**src/rtl/parity_frame_tx.sv**
```systemverilog
// Purpose : serialises one byte as start, 8 data bits LSB first, parity, stop.
// Latency : tx drops to 0 on the accept edge; a frame takes 11*CLKS_PER_BIT cycles.
// Backpr. : din_ready is high only in IDLE, so an offered byte waits until the line is free.
//
// Ports:
//   clk, rst_n            - clock, synchronous active-low reset
//   din, din_valid, odd_sel / din_ready - byte offer (valid/ready) with parity mode
//   tx                    - registered serial line, idles high
//   busy, parity_bit, done - frame in progress, parity of the current or last frame,
//                            one-cycle pulse in the last cycle of the stop bit
module parity_frame_tx #(
    parameter int unsigned CLKS_PER_BIT = 4
) (
    input  logic       clk,
    input  logic       rst_n,
    input  logic [7:0] din,
    input  logic       din_valid,
    output logic       din_ready,
    input  logic       odd_sel,
    output logic       tx,
    output logic       busy,
    output logic       parity_bit,
    output logic       done
);

    localparam int unsigned TW = (CLKS_PER_BIT > 1) ? $clog2(CLKS_PER_BIT) : 1;
    localparam logic [TW-1:0] LAST = TW'(CLKS_PER_BIT - 1);

    typedef enum logic [2:0] {
        IDLE,
        START,
        DATA,
        PARITY,
        STOP
    } state_t;

    state_t        state_q, state_d;
    logic [TW-1:0] timer_q, timer_d;
    logic [2:0]    idx_q, idx_d;
    logic [7:0]    data_q, data_d;
    logic          par_q, par_d;
    logic          tx_q, tx_d;

    logic          bit_end;
    logic [2:0]    idx_nx;

    assign bit_end = (timer_q == LAST);
    assign idx_nx  = idx_q + 3'd1;

    assign din_ready  = (state_q == IDLE);
    assign busy       = (state_q != IDLE);
    assign tx         = tx_q;
    assign parity_bit = par_q;
    // Qualified by rst_n so that a frame cut short by reset never reports completion.
    assign done       = rst_n && (state_q == STOP) && bit_end;

    always_comb begin
        state_d = state_q;
        timer_d = timer_q;
        idx_d   = idx_q;
        data_d  = data_q;
        par_d   = par_q;
        tx_d    = tx_q;

        if (state_q == IDLE) begin
            timer_d = '0;
            idx_d   = 3'd0;
            tx_d    = 1'b1;
            if (din_valid) begin
                data_d  = din;
                // Even mode: XOR of the data; odd mode inverts it.
                par_d   = (^din) ^ odd_sel;
                state_d = START;
                tx_d    = 1'b0;
            end
        end else if (!bit_end) begin
            timer_d = timer_q + 1'b1;
        end else begin
            // Bit boundary: reload the timer and put the next bit on the line
            // in the same edge, so tx stays a pure register.
            timer_d = '0;
            case (state_q)
                START: begin
                    state_d = DATA;
                    idx_d   = 3'd0;
                    tx_d    = data_q[0];
                end
                DATA: begin
                    if (idx_q == 3'd7) begin
                        state_d = PARITY;
                        tx_d    = par_q;
                    end else begin
                        idx_d = idx_nx;
                        tx_d  = data_q[idx_nx];
                    end
                end
                PARITY: begin
                    state_d = STOP;
                    tx_d    = 1'b1;
                end
                default: begin
                    state_d = IDLE;
                    tx_d    = 1'b1;
                end
            endcase
        end
    end

    always_ff @(posedge clk) begin
        if (!rst_n) begin
            state_q <= IDLE;
            timer_q <= '0;
            idx_q   <= 3'd0;
            data_q  <= 8'd0;
            par_q   <= 1'b0;
            tx_q    <= 1'b1;
        end else begin
            state_q <= state_d;
            timer_q <= timer_d;
            idx_q   <= idx_d;
            data_q  <= data_d;
            par_q   <= par_d;
            tx_q    <= tx_d;
        end
    end

endmodule

```
**config.mk**
```make
export PLATFORM = asap7
export DESIGN_NAME = parity_frame_tx
export DESIGN_NICKNAME = d
export VERILOG_FILES = /design/src/rtl/parity_frame_tx.sv
export SDC_FILE = /design/constraint.sdc
export NUM_CORES = 1
export LEC_CHECK = 0
export BUFFER_PORTS_ARGS = -buffer_cell BUFx2_ASAP7_75t_R
export CAP_MARGIN = 5
export CORE_UTILIZATION = 40
export CORNER = TC
export DETAILED_ROUTE_END_ITERATION = 6
export PLACE_DENSITY = 0.66
export SYNTH_ARGS = -nofsm -noshare
export SYNTH_HDL_FRONTEND = slang
export SYNTH_SLANG_ARGS = --single-unit
```
**constraint.sdc**
```tcl
# times in ps, capacitances in fF
create_clock -name clk -period 598 [get_ports clk]
set_input_delay 119.6 -clock clk [delete_from_list [all_inputs] [get_ports clk]]
set_output_delay 119.6 -clock clk [all_outputs]
set_load 2 [all_outputs]
```
==> results of run 1 <==
==> through the flow <==
stage	std cells	worst slack (ps)	utilization [%]	power (mW)	hold slack, ps
CTS	171	232	46.6	0.0737	71.9
global route	171	224	46.6	0.0753	73.9
global placement	168	252	46.0	0.0587	70.6
detailed placement	168	251	46.0	0.0589	72.2
floorplan	116	315	-	0.0567	70.0
finish	171	235	46.6	0.0730	70.7
==> flip-flops by register name (all words and copies together) (netlist names) <==
register / cells
data_q: 8
idx_q: 3
parity_bit: 1
state_q: 3
timer_q: 2
tx: 1
==> cell families (layout without fill, tap and decap cells) <==
| logic type | count (synthesis) | count (layout) |
|---|---|---|
| buffers and inverters | 22 | 33 |
| AO/OA/AOI/OAI | 36 | 36 |
| XOR/XNOR | 10 | 10 |
| AND/OR/NAND/NOR | 30 | 30 |
| flip-flops | 18 | 18 |
==> cell usage in the layout (no fill, tap or decap), types with 3 or more instances in the layout <==
master                 n
AO21x1_ASAP7_75t_R     9
OA21x2_ASAP7_75t_R     4
AO221x1_ASAP7_75t_R    3
BUFx2_ASAP7_75t_R     19
NAND2x1_ASAP7_75t_R    9
DFFHQNx1_ASAP7_75t_R  18
OAI21x1_ASAP7_75t_R    4
AND3x1_ASAP7_75t_R     5
INVx1_ASAP7_75t_R     12
XOR2x2_ASAP7_75t_R     3
NOR2x1_ASAP7_75t_R     6
XNOR2x2_ASAP7_75t_R    4
OA211x2_ASAP7_75t_R   14
==> synth_stat cells (all sizes together) <==
library cell / instances / share of area, %
OAI21: 4 / 3.0
NAND2: 10 / 6.0
XNOR2: 6 / 6.4
NOR2: 7 / 4.3
AND3: 6 / 3.5
AO21: 9 / 5.1
OR3: 2 / 1.1
AO221: 3 / 2.8
OA21: 4 / 2.6
OA211: 14 / 11
AND4: 4 / 2.8
AND5: 1 / 0.75
AOI21: 1 / 0.75
BUF: 8 / 7.1
AO32: 1 / 0.75
INV: 14 / 4.1
DFFHQN: 18 / 34
XOR2: 4 / 4.2
==> layer usage <==
| layer | share of wire, % | up-vias | wire length (um) | track usage (%) |
|---|---|---|---|---|
| M6 | 0 | 0 | 0 | 0 |
| M5 | 4.2 | 0 | 10 | 2.58 |
| M2 | 42 | 535 | 101 | 10.6 |
| M7 | 0 | - | 0 | 0 |
| M4 | 8.3 | 10 | 20 | 1.47 |
| M1 | - | 420 | - | - |
| M3 | 45 | 34 | 109 | 8.91 |
==> where the power goes <==
group,switching (mW),leakage (nW),internal [mW]
Clock,0.0105,0.205,0.00525
Combinational,0.00756,9.17,0.00977
Sequential,0.00170,4.03,0.0381
==> path summary, 6_finish.rpt <==
kind / from / endpoint / slack (ps) / depth (start not counted)
min: tx / tx / 71 / 2
max: state_q[2] / busy / 235 / 3
max reg2reg: state_q[2] / state_q[0] / 321 / 5
min reg2reg: tx / tx / 71 / 2
==> worst min-delay path: cells and delay by family (launching register included) <==
family          cells  cell delay (ps)
flops               1               52
compound gates      1               26
buf+inv             1               10
==> final cells by class <==
class | count | area (um2) | area share, %
well taps | 44 | 1.28 | 7.53
repair buffers | 16 | 1.17 | 6.84
flip-flops and latches | 18 | 5.25 | 30.8
multi-input cells | 76 | 8.49 | 49.8
clock buffers | 3 | 0.219 | 1.28
inverters | 14 | 0.642 | 3.76
==> results_dict.tcl, run 1 <==
set metrics [dict create \
    worst_ep_required_time_ps 478 \
    vias_in_the_first_global_route 1023 \
    antennaDiodeCount 0 \
    initial_drt_pass_iterations 2 \
    hold_violations 0 \
    ir_drop_v 0.00120 \
    effective_utilization_at_floorplan_pct 42.3 \
    timing.setup.tns_ps 0 \
    stdcell_area_um2 17.0 \
    max_stage_delay_ps 90 \
    max_freq_ghz 2.75 \
    synthCells 116 \
    post_synth_and_or_nand_nor_area_fraction_pct 18.6 \
    path_delay_family "flip-flops" \
    io-pin-count 17 \
    power.density_mw_per_mm2 4280 \
    grt_first_pass_wirelength_um 418 \
    detailroute.via_count 999 \
    dieWidth_um 8.22 \
    cts.htree.levels 1 \
    sequential_area_share_after_synthesis_pct 33.9 \
    critical_path.cell_chain "AND3x2 > INVx2 > BUFx2" \
    core_area_um2 36.6 \
    finish.net_count 141 \
    dominant_combinational_cell_family_by_area_after_synthesis "compound AO/OA/AOI/OAI gates" \
    layout-drive-gt1-share_pct 40.2 \
    postPlaceCellArea_um2 16.8 \
    hold_path_class "flop to flop" \
    globalRouteTotalUtil_pct 4.77 \
    filler_cell_count 198 \
    critPathKind "flop to primary output" \
    synthesis.area_um2 15.5 \
    synthesis.nets 128 \
    number_of_buffers_created_by_cts 3 \
    vertical_extent_of_the_die_um 8.22 \
    worst_slew_margin_rel_pct 72.6 \
    synth_xor_xnor_area_share_pct 10.7 \
    postCtsSetupRepairBufs 0 \
    clk_pin_slew_ps 30 \
    timing.max_cap.violations 0 \
    buffer_ports.inserted 16 \
    drt.antenna.violating_nets 0 \
    post_cts.resized_instances 0 \
    route.detailed.vias_per_inst 5.84 \
    yosys.cell_types.count 28 \
    final_min_period_over_clock_period_pct 60.8 \
    wirelength_um 240 \
    fin_skew_ps 3.32 \
    dpl.hpwl_um 182 \
    crit_path_end_kind "primary output" \
    drc 0 \
    synthToLayoutAreaGrowth_pct 10.2 \
    run_status "complete, no violations" \
    cts_hold_repair.buffers 0 \
    synth.ff_latch_count 18 \
    finalMaxSlewViolations 0 \
    path_max_fanout 10 \
    globalRouteOverflowTotal 0 \
    route.detailed.wl_per_inst_um 1.40 \
    cp-start-kind "flop" \
    grt_start_max_net_pins 19 \
    tritoncts_clock_tree "built" \
    cts_max_path_bufs 2 \
    timing.critical_path.arrival_ps 244 \
    worstPathBufferInverterCount 2 \
    design.die.area_um2 67.5 \
    clock_sinks 18 \
    compound_gate_fraction_of_synth_area_pct 25.6 \
    worstMarginPinSlew_ps 87.8 \
    setup_viol 0 \
    syn_area_per_cell_um2 0.133 \
    ys_warn_count 1 \
    insertion_delay_of_the_later_clocked_pin_in_the_worst_skew_pair_ps 44 \
    drtIter0Drc 9 \
    worst_path_max_delay_cell "DFFHQNx1_ASAP7_75t_R" \
    ctsRootBufferMaster "BUFx2_ASAP7_75t_R" \
    rows 22 \
    synthAdderAreaFrac_pct 0 \
    power.leakage_nw 13.4 \
    grt_setup_unrepaired "false" \
    globalplace.congestion 0.466 \
    post-route-min-period_ps 363 \
]
Power figures use the tool's default switching activity.
==> run 2: changes to the inputs <==
clock period = 375 ps   (was 598 ps; I/O delays follow)
==> run 2 against run 1 <==
Critical path depth unchanged. Critical path type unchanged. Highest routed layer unchanged. Largest power group unchanged. Combinational power up 60%. Clock skew up 0.27 ps. Count of clock-buffer cells in the layout is the same. Hold slack got worse by 11 ps. Design area unchanged. Clock power increased by 58%. Non-clock buffer count stayed put. Final cell count stayed put. Sequential power increased by 60%. Global-route usage is essentially flat.
==> results_dict.tcl, run 2 (synthesis gave the netlist of run 1 again) <==
set metrics [dict create \
    run_status "complete, no violations" \
    timing.max_cap.violations 0 \
    vias_in_the_first_global_route 984 \
    worstSetupStartpoint "state_q[2]" \
    post_cts.resized_instances 0 \
    registers.top_by_ff_count "data_q" \
    tritoncts_clock_tree "built" \
    initial_drt_pass_iterations 2 \
    finish.net_count 141 \
    fin_ws_ps 57.7 \
    cp-start-kind "flop" \
    wl_m4_um 21 \
    dpl_worst_slack_ps 107 \
    route.detailed.wl_per_inst_um 1.41 \
    ir_drop_v 0.00178 \
    max_freq_ghz 3.15 \
    synthToLayoutAreaGrowth_pct 10.2 \
    drc 0 \
    dieWidth_um 8.22 \
    grt_start_max_net_pins 19 \
    buffer_ports.inserted 16 \
    post-route-min-period_ps 317 \
    postCtsSetupRepairBufs 0 \
    globalplace.congestion 0.482 \
    dpl.hpwl_um 185 \
    route.detailed.vias_per_inst 6.04 \
    clock_sinks 18 \
    hold_path.startpoint "din[5]" \
    ctsRootBufferMaster "BUFx2_ASAP7_75t_R" \
    critPathKind "flop to primary output" \
    final_cell_mix "BUFx2_ASAP7_75t_R, DFFHQNx1_ASAP7_75t_R, OA211x2_ASAP7_75t_R" \
    design.die.area_um2 67.5 \
    critical_path.cell_chain "AND3x2 > INVx2 > BUFx2" \
    cts_hold_repair.buffers 0 \
    detailroute.via_count 1033 \
    antennaDiodeCount 0 \
    rows 22 \
    max_stage_delay_ps 89 \
    grt_first_pass_wirelength_um 412 \
    m2Wirelength_um 92 \
    worstMarginPinSlew_ps 88.2 \
    insertion_delay_of_the_later_clocked_pin_in_the_worst_skew_pair_ps 45 \
    worst_ep_required_time_ps 300 \
    grt_setup_unrepaired "false" \
    crit_path_end_kind "primary output" \
    wirelength_um 241 \
    worst_slew_margin_rel_pct 72.4 \
    rr_startpoint "state_q[2]" \
    vertical_extent_of_the_die_um 8.22 \
    timing.setup.tns_ps 0 \
    number_of_buffers_created_by_cts 3 \
    drt.antenna.violating_nets 0 \
    effective_utilization_at_floorplan_pct 42.3 \
    layout-drive-gt1-share_pct 40.2 \
    largest_reg_flops 8 \
    core_area_um2 36.6 \
    fin_skew_ps 3.60 \
    fin_hold_ws_ps 59.9 \
    final_min_period_over_clock_period_pct 84.6 \
    timing.critical_path.arrival_ps 242 \
    maxUsedRoutingLayer "M5" \
    hold_path_class "input port to flop" \
    power.leakage_nw 13.4 \
    globalRouteTotalUtil_pct 4.80 \
    worst_path_max_delay_cell "DFFHQNx1_ASAP7_75t_R" \
    clk_pin_slew_ps 30 \
    io-pin-count 17 \
    final_common_cell "BUFx2_ASAP7_75t_R" \
    cts_max_path_bufs 2 \
    route.m3.wl_um 117 \
    power.density_mw_per_mm2 6820 \
    hold_violations 0 \
    reg_top3 "data_q (8), idx_q (3), state_q (3)" \
    setup_viol 0 \
    path_max_fanout 10 \
    globalRouteOverflowTotal 0 \
    drtIter0Drc 17 \
    cts.htree.levels 1 \
    finalMaxSlewViolations 0 \
]
-- run 2: path summary, 6_finish.rpt --
check	endpoint	slack [ps]	cells past startpoint
min	data_q[5]	60	2
max	busy	58	3
max reg2reg	state_q[0]	104	5
min reg2reg	tx	70	2
-- run 2: per-stage QoR --
| stage | util, % | instance area [um2] | power, mW | instances |
|---|---|---|---|---|
| after floorplan | - | 15.5 | 0.0904 | 116 |
| after global placement | 46.0 | 16.8 | 0.0937 | 168 |
| after detailed placement | 46.0 | 16.8 | 0.0938 | 168 |
| after CTS | 46.6 | 17.0 | 0.117 | 171 |
| after global routing | 46.6 | 17.0 | 0.120 | 171 |
| final | 46.6 | 17.0 | 0.116 | 171 |
-- run 2: power by group --
group	switching (mW)	leakage, nW	internal (mW)
clock	0.0166	0.205	0.00837
sequential	0.00278	4.03	0.0608
combinational	0.0121	9.17	0.0156
-- run 2: layer usage --
| metal | track usage, % | vias to the layer above |
|---|---|---|
| M7 | 0 | - |
| M6 | 0 | 0 |
| M2 | 9.78 | 552 |
| M1 | - | 419 |
| M5 | 2.64 | 0 |
| M3 | 9.25 | 50 |
| M4 | 1.97 | 12 |
-- run 2: worst max-delay path: cells and delay by family (launching register included) --
family,cells,cell delay (ps)
flip-flops,1,89
AND/OR/NAND/NOR,1,62
buffers and inverters,2,45
-- run 2: area by class of cell --
cell class / count / area (um2)
Inverter: 14 / 0.642
Sequential cell: 18 / 5.25
Tap cell: 44 / 1.28
Timing Repair Buffer: 16 / 1.17
Multi-Input combinational cell: 76 / 8.49
Fill cell: 207 / 19.5
Clock buffer: 3 / 0.219
==> run 3: changes to the inputs <==
clock period = 330 ps   (was 375 ps; I/O delays follow)
==> run 3 against run 2 <==
Global-route usage is 0.055 points higher. Count of clock-buffer cells in the layout stayed put. Design area is 1.5% higher. Final cell count rose by 1.8%. Sequential share of layout area down 0.47 points. Largest power group unchanged. Critical path depth unchanged. Largest cell class unchanged. Sequential power increased by 12%. Power grew 14%. Sequential cell count stayed put. Die area unchanged. Hold slack worse by 9.0 ps.
==> results_dict.tcl, run 3 (synthesis gave the netlist of run 1 again) <==
set metrics [dict create \
    ctsRootBufferMaster "BUFx2_ASAP7_75t_R" \
    drtIter0Drc 24 \
    buffer_ports.inserted 16 \
    cp-start-kind "flop" \
    power.leakage_nw 13.9 \
    cts_hold_repair.buffers 0 \
    timing.setup.tns_ps 0 \
    rows 22 \
    antennaDiodeCount 0 \
    cts.htree.levels 1 \
    finalMaxSlewViolations 0 \
    run_status "complete, no violations" \
    fin_hold_ws_ps 51.0 \
    path_max_fanout 10 \
    post_cts.resized_instances 0 \
    grt_start_max_net_pins 19 \
    hold_violations 0 \
    vertical_extent_of_the_die_um 8.22 \
    power_mw 0.133 \
    worst_ep_required_time_ps 264 \
    p_int_mw 0.0967 \
    route.detailed.vias_per_inst 5.94 \
    core_area_um2 36.6 \
    clk_pin_slew_ps 30 \
    crit_path_end_kind "primary output" \
    detailroute.via_count 1034 \
    dieWidth_um 8.22 \
    critPathKind "flop to primary output" \
    post-route-min-period_ps 288 \
    worst_slew_margin_rel_pct 71.3 \
    globalplace.congestion 0.464 \
    initial_drt_pass_iterations 2 \
    setup_viol 0 \
    hold_path_class "input port to flop" \
    clock_sinks 18 \
    tritoncts_clock_tree "built" \
    max_stage_delay_ps 73 \
    finish.net_count 144 \
    final_min_period_over_clock_period_pct 87.4 \
    insertion_delay_of_the_later_clocked_pin_in_the_worst_skew_pair_ps 45 \
    ir_drop_v 0.00212 \
    largest_reg_flops 8 \
    effective_utilization_at_floorplan_pct 42.3 \
    power.density_mw_per_mm2 7670 \
    cts_max_path_bufs 2 \
    final_common_cell "BUFx2_ASAP7_75t_R" \
    vias_in_the_first_global_route 985 \
    design.die.area_um2 67.5 \
    worstMarginPinSlew_ps 91.7 \
    drt.antenna.violating_nets 0 \
    wirelength_um 244 \
    globalRouteOverflowTotal 0 \
    grt_first_pass_wirelength_um 422 \
    dpl.hpwl_um 184 \
    critical_path.cell_chain "NOR2x2 > AND5x1 > BUFx2" \
    postCtsSetupRepairBufs 0 \
    timing.critical_path.arrival_ps 222 \
    worst_path_max_delay_cell "DFFHQNx1_ASAP7_75t_R" \
    final_cell_mix "BUFx2_ASAP7_75t_R, DFFHQNx1_ASAP7_75t_R, OA211x2_ASAP7_75t_R" \
    worst-r2r-setup-slack_ps 92 \
    comb_power_share_pct 24.5 \
    fin_skew_ps 3.25 \
    layout-drive-gt1-share_pct 41.5 \
    power_frac_seq_pct 53.8 \
    io-pin-count 17 \
    switchingPower_mw 0.0361 \
    globalRouteTotalUtil_pct 4.85 \
    registers.top_by_ff_count "data_q" \
    grt_setup_unrepaired "false" \
    drc 0 \
    synthToLayoutAreaGrowth_pct 11.9 \
    reg_top3 "data_q (8), idx_q (3), state_q (3)" \
    switching_share_pct 27.2 \
    timing.max_cap.violations 0 \
    max_freq_ghz 3.47 \
    clock_power_share_pct 21.6 \
    route.detailed.wl_per_inst_um 1.40 \
    layout.core_utilization_pct 47.3 \
    number_of_buffers_created_by_cts 3 \
]
## run 3: cell count changes in the layout (fill, tap and decap cells not counted), sizes merged
cell / change
BUF: +3
## run 3: critical path, delay by kind of cell (launching register included)
kind                   cells  cell delay, ps
buffers and inverters      1              22
AND/OR/NAND/NOR            2              79
flip-flops                 1              73
## run 3: power by group through the flow
stage | registers (mW) | logic (mW) | clock network [mW]
finish | 0.0715 | 0.0326 | 0.0287
global route | 0.0717 | 0.0342 | 0.0309
CTS | 0.0716 | 0.0328 | 0.0293
detailed placement | 0.0743 | 0.0327 | 0
global placement | 0.0743 | 0.0326 | 0
floorplan | 0.0740 | 0.0287 | 0
## run 3: stage by stage
| stage | setup WS [ps] | instance area (um2) | instances |
|---|---|---|---|
| after detailed placement | 90.6 | 17.1 | 171 |
| after global routing | 34.8 | 17.3 | 174 |
| after floorplan | 107 | 15.5 | 116 |
| final | 41.7 | 17.3 | 174 |
| after global placement | 91.2 | 17.1 | 171 |
| after CTS | 41.3 | 17.3 | 174 |
## run 3: layout make-up
type	count	area [um2]
well taps	44	1.28
repair buffers	19	1.43
multi-input cells	76	8.49
fillers	194	19.3
inverters	14	0.642
clock buffers	3	0.219
flip-flops and latches	18	5.25
## run 3: routing by layer
metal / track usage (%) / routed length (um) / vias up
M1: - / - / 426
M2: 11.1 / 105 / 561
M3: 9.01 / 113 / 37
M4: 1.23 / 15 / 10
M5: 2.58 / 10 / 0
M6: 0 / 0 / 0
M7: 0 / 0 / -
## run 3: path summary, 6_finish.rpt
check              endpoint       start  cells after the start
setup / recovery       done  timer_q[0]                      3
hold / removal    data_q[3]      din[3]                      2
setup reg to reg         tx    idx_q[1]                      5
hold reg to reg          tx          tx                      2
